==> src/rtl/fifo_reader.sv <==
// Read-side adapter: drains the synchronous fifo into a valid/ready stream through a 2-entry skid buffer.
// Define FIFO_READER_STATS_EN to add the words_out / stall_cycles statistics outputs.
module fifo_reader #(
  parameter int FIFO_WIDTH  = 4,
  parameter int N_ADDR_BITS = 2
) (
  input  logic                  clk,
  input  logic                  reset,
  input  logic                  fifo_empty,
  input  logic [FIFO_WIDTH-1:0] fifo_rd_data,
  output logic                  rd_en,
  output logic                  out_valid,
  output logic [FIFO_WIDTH-1:0] out_data,
  input  logic                  out_ready,
  output logic                  busy
`ifdef FIFO_READER_STATS_EN
  ,
  output logic [15:0]           words_out,
  output logic [15:0]           stall_cycles
`endif
);

  typedef enum logic [1:0] {
    EMPTY = 2'd0,
    ONE   = 2'd1,
    TWO   = 2'd2
  } occ_t;

  occ_t                  state;
  occ_t                  state_next;
  logic                  inflight;
  logic                  land;
  logic                  pop;
  logic [1:0]            held;
  logic [FIFO_WIDTH-1:0] buf0;
  logic [FIFO_WIDTH-1:0] buf1;
  logic [FIFO_WIDTH-1:0] buf0_next;
  logic [FIFO_WIDTH-1:0] buf1_next;

  // The statistics counters are 16 bits wide, so the fifo they watch must stay addressable within that range.
  if (N_ADDR_BITS < 1 || N_ADDR_BITS > 16) begin : g_addr_bits_check
    $error("fifo_reader: N_ADDR_BITS out of range");
  end

  // State register: occupancy, read-in-flight flag and the two buffer slots.
  always_ff @(posedge clk or posedge reset) begin
    if (reset) begin
      state    <= EMPTY;
      inflight <= 1'b0;
      buf0     <= '0;
      buf1     <= '0;
    end else begin
      state    <= state_next;
      inflight <= rd_en;
      buf0     <= buf0_next;
      buf1     <= buf1_next;
    end
  end

  // Next-state logic: a word lands the cycle after rd_en; buf0 is always the head.
  always_comb begin
    state_next = state;
    buf0_next  = buf0;
    buf1_next  = buf1;
    land       = inflight;
    case (state)
      EMPTY: begin
        if (land) begin
          state_next = ONE;
          buf0_next  = fifo_rd_data;
        end else begin
          state_next = EMPTY;
        end
      end
      ONE: begin
        if (land && !pop) begin
          state_next = TWO;
          buf1_next  = fifo_rd_data;
        end else if (land && pop) begin
          state_next = ONE;
          buf0_next  = fifo_rd_data;
        end else if (pop) begin
          state_next = EMPTY;
        end else begin
          state_next = ONE;
        end
      end
      TWO: begin
        // Land without pop cannot happen here: rd_en is withheld once two words are owned.
        if (pop) begin
          buf0_next = buf1;
          if (land) begin
            state_next = TWO;
            buf1_next  = fifo_rd_data;
          end else begin
            state_next = ONE;
          end
        end else begin
          state_next = TWO;
        end
      end
      default: begin
        state_next = EMPTY;
      end
    endcase
  end

  // Output logic: stream handshake and read issue; out_ready feeds rd_en combinationally.
  always_comb begin
    out_valid = (state != EMPTY);
    out_data  = buf0;
    busy      = inflight | (state != EMPTY);
    pop       = out_valid & out_ready;
    held      = state + {1'b0, inflight} - {1'b0, pop};
    rd_en     = !reset & !fifo_empty & (held < 2'd2);
  end

`ifdef FIFO_READER_STATS_EN
  // Statistics: pop count wraps, stall count saturates.
  always_ff @(posedge clk or posedge reset) begin
    if (reset) begin
      words_out    <= 16'd0;
      stall_cycles <= 16'd0;
    end else begin
      if (pop) begin
        words_out <= words_out + 16'd1;
      end else begin
        words_out <= words_out;
      end
      if (out_valid && !out_ready && (stall_cycles != 16'hFFFF)) begin
        stall_cycles <= stall_cycles + 16'd1;
      end else begin
        stall_cycles <= stall_cycles;
      end
    end
  end
`endif

endmodule
==> config.mk <==
export PLATFORM = asap7
export DESIGN_NAME = fifo_reader
export DESIGN_NICKNAME = d
export VERILOG_FILES = /design/src/rtl/fifo_reader.sv
export SDC_FILE = /design/constraint.sdc
export NUM_CORES = 1
export LEC_CHECK = 0
export ABC_CLOCK_PERIOD_IN_PS = 330
export BUFFER_PORTS_ARGS = -buffer_cell BUFx4_ASAP7_75t_R
export CAP_MARGIN = 10
export CORE_ASPECT_RATIO = 1.4
export CORE_MARGIN = 2
export CORE_UTILIZATION = 40
export CORNER = BC
export CTS_BUF_LIST = BUFx4_ASAP7_75t_R BUFx8_ASAP7_75t_R BUFx16f_ASAP7_75t_R
export DETAILED_ROUTE_END_ITERATION = 12
export GPL_ROUTABILITY_DRIVEN = 0
export PLACE_DENSITY = 0.58
export SETUP_SLACK_MARGIN = 15.0
export SYNTH_ARGS = -nofsm -noshare
export SYNTH_HDL_FRONTEND = slang
export SYNTH_SLANG_ARGS = --single-unit
export TNS_END_PERCENT = 20
==> constraint.sdc <==
# times in ps, capacitances in fF
create_clock -name clk -period 330 [get_ports clk]
set_input_delay 82.5 -clock clk [delete_from_list [all_inputs] [get_ports clk]]
set_output_delay 82.5 -clock clk [all_outputs]
set_load 1 [all_outputs]
== Yosys cells after proc, flatten, opt, wreduce, memory -nomap -nowiden ==
Cells that the tools add are included.

* Bits in latches: 0
* Bits in registers: 11
* Memories kept: 0
* Bits of input ports: 8
* Output and inout bits: 7
* RAM bits: 0
* Logic and storage cells: 45
* ROM bits: 0

* Multiply operators: 0
* Add/sub/neg operators: 2
* $lt $le $gt $ge: 1
* Reductions and logical operators: 11
* Eq/ne operators: 8
* Div/mod/pow operators: 0
* Bitwise gates (word level): 4
* Mux-type cells: 15
* Shift-type cells: 0

{| class="wikitable"
|+ Operator list
! cell !! number
|-
| two-way mux 4 bit || 6
|-
| != test 2 bit, second input constant || 6
|-
| one-hot mux 4 bit (3 select lines) || 1
|-
| one-hot mux 4 bit (2 select lines) || 1
|-
| two-way mux 2 bit || 3
|-
| one-hot mux 2 bit (3 select lines) || 1
|-
| AND reduction 5 bit || 1
|-
| AND reduction 4 bit || 1
|-
| nonzero test 2 bit || 2
|-
| AND 1 bit || 3
|-
| logical NOT 1 bit || 3
|-
| two-way mux 1 bit || 3
|-
| nonzero test 3 bit || 1
|-
| adder 2 x 1 -> 2 bit || 1
|-
| equality test 2 x 1 -> 1 bit, second input constant || 1
|-
| equality test 2 bit, second input constant || 1
|-
| logical AND 1 bit || 2
|-
| logical NOT 2 bit || 1
|-
| < comparator 2 bit, second input constant || 1
|-
| subtractor 2 x 1 -> 2 bit || 1
|-
| bitwise OR 1 bit || 1
|}

== Depth between registers and ports, before layout ==
Gate-level depths: netlist (run 1).

* Word-level depth: 6
* Mapped depth: 5
* Mapped depth without buffers: 4

== Worst setup path before layout (run 1) ==
Ideal clock, no wire load.

* Path type: input-to-output
* Start: in out_ready
* End: out rd_en
* Stages: 3
* Path buffers: 0
* Slack: 109.2 ps
* Required time: 247.5 ps
* Data arrival time: 138.3 ps
* Cell sequence: OR4x2 > OA21x2 > AOI211x1

* Word-level cells in the longest chain between the ends: 4

{| class="wikitable"
|+ Ends and longest elaborated chain
! item !! line !! RTL
|-
| start: declaration || 14 || <nowiki>input logic out_ready,</nowiki>
|-
| AND 1 bit || 113 || <nowiki>pop = out_valid & out_ready;</nowiki>
|-
| subtractor 2 x 1 -> 2 bit || 114 || <nowiki>held = state + {1'b0, inflight} - {1'b0, pop};</nowiki>
|-
| < comparator 2 bit || 115 || <nowiki>rd_en = !reset & !fifo_empty & (held < 2'd2);</nowiki>
|-
| AND 1 bit || 115 ||
|-
| end: declaration || 11 || <nowiki>output logic rd_en,</nowiki>
|}

No other way between the ends.

== Final worst setup path (run 1) ==
* Start: reg state[1]
* End: out rd_en

* Word-level cells in the longest chain between the ends: 5
* Elaborated cells between the ends (all ways): 6
* Classes of those cells: add/sub: 2; order compare: 1; bitwise: 2; reduce/logical: 1

{| class="wikitable"
|+ Ends and longest elaborated chain
! item !! line !! RTL
|-
| start: declaration || 29 || <nowiki>occ_t state;</nowiki>
|-
| start signal: assignment || 53 || <nowiki>state <= state_next;</nowiki>
|-
| branches (longest 2 deep; another with adder 2 x 1 -> 2 bit) || -- ||
|-
| subtractor 2 x 1 -> 2 bit * || 114 ||
|-
| < comparator 2 bit * || 115 ||
|-
| AND 1 bit * || 115 ||
|}

Every way passes the cells marked *.

==> out/metrics.yaml, run 1 <==
cts_root_buf: "BUFx4"
finalMaxSlewViolations: 0
multi_input_area_um2: 4.33
drc: 0
yosys_warnings: 1
drv_cap: 0
slew_headroom_pct: 75.3
synth_area_um2: 9.58
pwr-share-clk_pct: 24.9
synth_seq_area_share_pct: 43.5
endpoint_kind: "output pin"
final-seq-area_um2: 4.17
holdBufCountCts: 0
dieArea_um2: 79.6
irDropWorstVdd_v: 0.00442
comb_power_share_pct: 33.1
leakage_nw: 5.94
cts_buffers: 3
cts_setup_buffers: 0
final_common_cell: "BUFx4"
path_max_fanout: 9
wl_um: 174
ant_nets: 0
power_density_mw_per_mm2: 14300
cts_tree: "done"
cts_num_sinks: 11
path_clk_slew_ps: 11
m2_length_um: 55
n_fill_cell: 124
grt_pass1_wl_um: 288
routed.top_layer: "M5"
dieWidth_um: 8.14
hold_viol_final: 0
period_needed_ps: 282
path_class: "reg -> out"
max_slew.worst_pin.slew_ps: 79.0
switchingPower_mw: 0.0531
clk_latency_ps: 35
cp-start-kind: "register"
fp.coreArea_um2: 21.9
dr.pass1.iters: 2
internal_power_mw: 0.128
tns_ps: 0
rows: 20
wl_per_cell_um: 1.28
io_pins: 15
initialDrtViolationCount: 34
period_share_pct: 85.5
layout_common_cells: "BUFx4 (18), INVx1 (12), AO21x1 (11), DFFASRHQNx1 (11), TIEHIx1 (11)"
grt_max_degree: 14
vias: 682
max_freq_ghz: 3.55
fin_util_pct: 57.9
area_delta_synth_final_pct: 32.1
grt_usage_pct: 2.81
m3WireLength_um: 90
hold_path_class: "reg -> reg"
setup_viol: 0
drive_above_1_share_pct: 31.3
cts_max_level: 1
critPathArrivalTime_ps: 199
wl_m4_um: 21
p_seq_share_pct: 41.9
rsz0062_at_grt: "false"
hpwl_um: 148
die-height_um: 9.79
outcome: "complete, no violations"
nNetsFinal: 105
synth_seq_cells: 11
initial_core_util_pct: 43.8
clockBufferDepth: 2
n_antenna_cell: 0
worstPathRequired_ps: 248
io_buffers: 14
swShare_pct: 29.4
finClkSkew_ps: 1.03
grt-ovfl-total: 0
grt_pass1_vias: 635
drt-vias-per-instance: 5.01
postSynthCellCount: 71
ys_types: 21
synth.avg_cell_area_um2: 0.135
cts_resized: 0
[power groups by stage]
stage | combinational (mW) | clock (mW) | sequential (mW)
after detailed placement | 0.0606 | 0 | 0.0767
final | 0.0599 | 0.0451 | 0.0758
after CTS | 0.0609 | 0.0459 | 0.0758
after floorplan | 0.0465 | 0 | 0.0723
after global routing | 0.0631 | 0.0478 | 0.0769
after global placement | 0.0603 | 0 | 0.0766
[synth_stat cells]
cell / n / area share, %
OAI21x1: 3 / 3.7
OR4x2: 3 / 3.7
OR3x1: 4 / 3.7
AOI21x1: 2 / 2.4
INVx8: 1 / 1.5
NOR3x1: 1 / 1.7
BUFx2: 1 / 0.76
OA21x2: 3 / 3.2
AO21x1: 11 / 10
INVx1: 12 / 5.5
OA211x2: 2 / 2.4
AOI211x1: 1 / 1.8
TIEHIx1: 1 / 0.46
AND2x2: 1 / 0.91
BUFx6f: 2 / 3.0
DFFASRHQNx1: 11 / 44
NAND2x1: 3 / 2.7
NAND2x2: 1 / 1.5
AND3x1: 5 / 4.6
NOR2x1: 2 / 1.8
AND3x2: 1 / 1.1
[final cells by class]
class                   instances  share of cell area [%]
repair buffers                 14                    11.3
tie cells                      11                    3.80
multi-input cells              43                    34.2
inverters                      13                    5.30
flip-flops and latches         11                    32.9
clock buffers                   4                    3.23
well taps                      40                    9.22
[routing by layer]
metal	up-vias	GRT usage, %
M7	-	0
M6	0	0
M5	0	1.32
M4	13	1.68
M3	42	5.74
M2	351	5.00
M1	276	-
[flip-flops by register name (all words and copies together) (netlist names)]
signal    cells
buf1          4
out_data      4
state         2
inflight      1
[through the flow]
step	instances	instance area, um2	setup WS (ps)	hold slack, ps	total power [mW]
2_1_floorplan	81	10.0	109	44.6	0.119
4_1_cts	136	12.7	48.0	46.9	0.183
3_3_place_gp	132	12.2	67.2	45.9	0.137
5_1_grt	136	12.7	42.6	48.9	0.188
6_report	136	12.7	48.0	46.6	0.181
3_5_place_dp	132	12.2	65.8	46.4	0.137
[cell families after synthesis]
family	count (synthesis)	synth area share, %
other cells	1	0.457
flops	11	43.5
buf+inv	16	10.8
simple gates	21	21.6
compound gates	22	23.6
[worst paths after layout]
check	startpoint	end	slack (ps)	depth (start not counted)
worst max-delay path	state[1]	rd_en	48	4
worst min register to register	out_data[1]	out_data[1]	47	2
worst min-delay path	out_data[1]	out_data[1]	47	2
max in group asynchronous	reset	out_data[0]	252	2
worst max register to register	state[0]	buf1[3]	144	4
min in group asynchronous	reset	inflight	67	2
[worst max-delay path: stages (launching register included)]
cell         delay [ps]
DFFASRHQNx1          73
OR4x2                42
OA21x2               14
AOI211x1             13
BUFx4                21
(Power assumes the default switching activity.)
==> run 2: changes to the inputs <==
--- a/config.mk
+++ b/config.mk
@@ -5,7 +5,7 @@
 export SDC_FILE = /design/constraint.sdc
 export NUM_CORES = 1
 export LEC_CHECK = 0
-export ABC_CLOCK_PERIOD_IN_PS = 330
+export ABC_CLOCK_PERIOD_IN_PS = 270
 export BUFFER_PORTS_ARGS = -buffer_cell BUFx4_ASAP7_75t_R
 export CAP_MARGIN = 10
 export CORE_ASPECT_RATIO = 1.4
==> constraint.sdc (replaced) <==
# times in ps, capacitances in fF
create_clock -name clk -period 270 [get_ports clk]
set_input_delay 67.5 -clock clk [delete_from_list [all_inputs] [get_ports clk]]
set_output_delay 67.5 -clock clk [all_outputs]
set_load 1 [all_outputs]
==> run 2 against run 1 <==
Clock power increased by 25%; sequential share of layout area decreased by 0.45 points; flip-flop and latch count is the same; utilization is 0.80 points higher; routed wire length increased by 4.6%; critical path depth unchanged; die area unchanged; largest power group unchanged; highest routed layer unchanged.
==> out/metrics.yaml, run 2 (same netlist as run 1, synthesis figures left out) <==
final_common_cell: "BUFx4"
grt_usage_pct: 2.98  # +0.17 points
ant_nets: 0  # unchanged
power_density_mw_per_mm2: 17400  # +22%
tns_ps: 0  # unchanged
wl_um: 182  # +4.6%
finalMaxSlewViolations: 0  # unchanged
drive_above_1_share_pct: 32.7  # +1.4 points
holdBufCountCts: 0  # unchanged
cts_resized: 0  # unchanged
drt-vias-per-instance: 5.25  # +4.6%
clockBufferDepth: 2  # unchanged
slowest_delay_ps: 62  # -12 ps
n_fill_cell: 134  # +8.1%
hpwl_um: 149  # +0.74%
cts_tree: "done"
grt_pass1_wl_um: 300  # +4.2%
cts_buffers: 3  # unchanged
cts_num_sinks: 11  # unchanged
timing.hold.worst.start: "fifo_empty"
setup_viol: 0  # unchanged
io_pins: 15  # unchanged
slew_headroom_pct: 79.1  # +3.8 points
fp.coreArea_um2: 21.9  # unchanged
drc: 0  # unchanged
io_buffers: 14  # unchanged
power.total_mw: 0.224  # +24%
cts_setup_buffers: 0  # unchanged
dp_slack_ps: 36.5  # -29.3 ps
crit_start: "inflight"
wl_per_cell_um: 1.32  # +3.1%
critPathArrivalTime_ps: 182  # -17 ps
grt_pass1_vias: 665  # +4.7%
worstPathRequired_ps: 203  # -45 ps
max_slew.worst_pin.slew_ps: 66.7  # -12.2 ps
cts_max_level: 1  # unchanged
dieWidth_um: 8.14  # unchanged
cts_root_buf: "BUFx4"
leakage_nw: 6.17  # +3.9%
area_delta_synth_final_pct: 33.9
initialDrtViolationCount: 31  # -8.8%
dieArea_um2: 79.6  # unchanged
endpoint_kind: "output pin"
grt_max_degree: 12  # -2
worstPathCellList: "OR4x2 > OA21x2 > AOI211x1 > BUFx4"
setup_slack_ps: 20.4  # -27.6 ps
irDropWorstVdd_v: 0.00572  # +30%
cp-start-kind: "register"
dr.pass1.iters: 2  # unchanged
outcome: "complete, no violations"
grt-ovfl-total: 0  # unchanged
finClkSkew_ps: 0.939  # -0.0927 ps
rr_startpoint: "state[0]"
path_max_fanout: 8  # -1
die-height_um: 9.79  # unchanged
period_needed_ps: 250
hold_path_class: "in -> reg"
crit_path_top_delay_cell: "DFFASRHQNx1"
max_freq_ghz: 4.01
nNetsFinal: 107  # +1.9%
rows: 20  # unchanged
clk_latency_ps: 36  # about the same
initial_core_util_pct: 43.8  # unchanged
path_class: "reg -> out"
n_antenna_cell: 0  # unchanged
fin_util_pct: 58.7  # +0.80 points
hold_viol_final: 0  # unchanged
rsz0062_at_grt: "false"
drv_cap: 0  # unchanged
layout_common_cells: "BUFx4 (18), INVx1 (12), AO21x1 (11), DFFASRHQNx1 (11), TIEHIx1 (11)"
path_clk_slew_ps: 12  # about the same
period_share_pct: 92.4
vias: 724  # +6.2%
## run 2: stage by stage
stage | std cells | hold WS (ps) | cell area (um2)
after CTS | 138 | 42.1 | 12.8
after floorplan | 81 | 44.6 | 10.0
after detailed placement | 134 | 45.9 | 12.4
final | 138 | 42.1 | 12.8
after global routing | 138 | 41.2 | 12.8
after global placement | 134 | 46.0 | 12.4
## run 2: metal layers
metal,up-vias,global-route usage [%],wire length (um)
M1,280,-,-
M4,12,1.73,15
M5,0,1.77,9
M7,-,0,0
M3,31,5.78,92
M6,0,0,0
M2,401,5.36,64
## run 2: power by group
| group | internal [mW] | switching [mW] |
|---|---|---|
| clock network | 0.0352 | 0.0212 |
| logic | 0.0425 | 0.0349 |
| registers | 0.0795 | 0.0103 |
| total | 0.157 | 0.0664 |
## run 2: layout make-up
class,instances,area (um2),share of cell area [%]
multi-input combinational,43,4.33,33.8
sequential,11,4.17,32.5
timing repair buffer,16,1.60,12.5
tap,40,1.17,9.09
inverter,13,0.671,5.23
tie,11,0.481,3.75
clock buffer,4,0.408,3.18
## run 2: worst paths after layout
path	to	slack [ps]	cells past startpoint
max reg2reg	buf1[2]	87	5
max	rd_en	20	4
min	inflight	42	2
max in group asynchronous	state[1]	207	2
min reg2reg	out_data[1]	46	2
min in group asynchronous	inflight	52	2
## run 2: critical path: cells and delay by family (launching register included)
family	cells	cell delay, ps
AOI/OAI and AO/OA	2	26
and+or+nand+nor	1	37
buffers and inverters	1	21
DFF	1	62
==> run 3: changes to the inputs <==
--- a/config.mk
+++ b/config.mk
@@ -6,7 +6,7 @@
 export NUM_CORES = 1
 export LEC_CHECK = 0
 export ABC_CLOCK_PERIOD_IN_PS = 270
-export BUFFER_PORTS_ARGS = -buffer_cell BUFx4_ASAP7_75t_R
+export BUFFER_PORTS_ARGS = -buffer_cell BUFx2_ASAP7_75t_R
 export CAP_MARGIN = 10
 export CORE_ASPECT_RATIO = 1.4
 export CORE_MARGIN = 2
==> run 3 against run 2 <==
Utilization decreased by 0.80 points; power down 3.0%; clock power fell by 1%; critical path depth unchanged; final cell count grew 1.4%; non-clock buffer count up 2; flip-flop and latch count did not move; combinational power down 7.5%; via count decreased by 5.0%; global-route usage decreased by 0.069 points; critical endpoint unchanged.
==> out/metrics.yaml, run 3 (same netlist as run 1, synthesis figures left out) <==
outcome: "complete, no violations"
path_class: "reg -> out"
final_area_um2: 12.7  # -1.4%
dieArea_um2: 79.6  # unchanged
n_fill_cell: 143  # +6.7%
cts_num_sinks: 11  # unchanged
crit_start: "inflight"
cts_resized: 0  # unchanged
worstPathRequired_ps: 203  # about the same
io_pins: 15  # unchanged
initialDrtViolationCount: 2  # -94%
period_share_pct: 90.8  # -1.6 points
final_common_cell: "BUFx2"
rows: 20  # unchanged
hold_path_class: "in -> reg"
fp.coreArea_um2: 21.9  # unchanged
wl_um: 180  # -1.1%
period_needed_ps: 245  # -4.40 ps
path_max_fanout: 8  # unchanged
dp_cells: 134  # unchanged
die-height_um: 9.79  # unchanged
critPathArrivalTime_ps: 178  # -4 ps
instances_no_fill: 140  # +1.4%
grt_usage_pct: 2.91  # -0.069 points
slew_headroom_pct: 79.4  # +0.30 points
dpl-instance-area_um2: 12.0  # -3.3%
power.total_mw: 0.217  # -3.0%
tns_ps: 0  # unchanged
hold_viol_final: 0  # unchanged
holdWs_ps: 37.5  # -4.60 ps
finClkSkew_ps: 1.19  # +0.253 ps
rrSetupSlack_ps: 88  # about the same
crit_family: "flip-flops"
dr.pass1.iters: 2  # unchanged
cts_buffers: 3  # unchanged
path_clk_slew_ps: 11  # about the same
cts_max_level: 1  # unchanged
power_density_mw_per_mm2: 17100  # -1.6%
max_freq_ghz: 4.08  # +1.8%
grt_max_degree: 12  # unchanged
drc: 0  # unchanged
rr_startpoint: "state[0]"
wl_per_cell_um: 1.29  # -2.5%
cp.depth: 4  # unchanged
area_delta_synth_final_pct: 32.1
cts_tree: "done"
reg2reg_depth: 5  # unchanged
cts_root_buf: "BUFx4"
clk_latency_ps: 36  # about the same
setup_viol: 0  # unchanged
clockBufferDepth: 2  # unchanged
grt_pass1_vias: 695  # +4.5%
cp-start-kind: "register"
drv_cap: 0  # unchanged
finalMaxSlewViolations: 0  # unchanged
leakage_nw: 6.16  # -0.11%
rsz0062_at_grt: "false"
io_buffers: 14  # unchanged
initial_core_util_pct: 43.8  # unchanged
drive_above_1_share_pct: 34.0  # +1.3 points
crit_path_top_delay_cell: "DFFASRHQNx1"
drt-vias-per-instance: 4.91  # -6.3%
nNetsFinal: 109  # +1.9%
vias: 688  # -5.0%
endpoint: "rd_en"
dieWidth_um: 8.14  # unchanged
layout_common_cells: "BUFx2 (14), INVx1 (12), AO21x1 (11), DFFASRHQNx1 (11), TIEHIx1 (11)"
grt_pass1_wl_um: 299  # -0.33%
slowest_delay_ps: 61  # about the same
ant_nets: 0  # unchanged
hpwl_um: 151  # +1.6%
grt-ovfl-total: 0  # unchanged
n_antenna_cell: 0  # unchanged
endpoint_kind: "output pin"
max_slew.worst_pin.slew_ps: 65.8  # -0.959 ps
rr_endpoint: "buf1[3]"
holdBufCountCts: 0  # unchanged
cts_setup_buffers: 0  # unchanged
worstPathCellList: "OR4x2 > OA21x2 > AOI211x1 > BUFx2"
path_buf_inv: 1  # unchanged
irDropWorstVdd_v: 0.00513  # -10%
==> run 3: per-layer routing <==
metal / wire length (um) / up-vias / GRT usage [%]
M7: 0 / - / 0
M6: 0 / 0 / 0
M5: 6 / 0 / 1.22
M4: 18 / 11 / 1.83
M3: 94 / 30 / 6.16
M2: 61 / 363 / 4.96
M1: - / 284 / -
==> run 3: power by group <==
group          total, mW  internal [mW]  switching (mW)
clock             0.0556         0.0352          0.0204
combinational     0.0717         0.0365          0.0352
sequential        0.0897         0.0795          0.0101
total              0.217          0.151          0.0658
==> run 3: stage by stage <==
stage	util, %	setup WS, ps
after floorplan	-	76.3
after global placement	54.9	43.2
after detailed placement	54.9	42.1
after CTS	56.8	15.3
after global routing	57.9	19.9
final	57.9	24.8
==> run 3: worst min path at each step <==
stage	slack (ps)	cells after the start	endpoint	from
floorplan	45	2	out_data[0]	out_data[0]
global placement	46	2	out_data[0]	out_data[0]
detailed placement	46	2	out_data[0]	out_data[0]
CTS	38	2	inflight	fifo_empty
global route	36	2	inflight	fifo_empty
finish	37	2	inflight	fifo_empty
==> run 3: cell type report <==
cell class	instances	area [um2]	area share (%)
repair buffers	18	1.43	11.3
multi-input cells	43	4.33	34.2
flip-flops and latches	11	4.17	32.9
well taps	40	1.17	9.22
tie cells	11	0.481	3.80
clock buffers	4	0.408	3.23
inverters	13	0.671	5.30
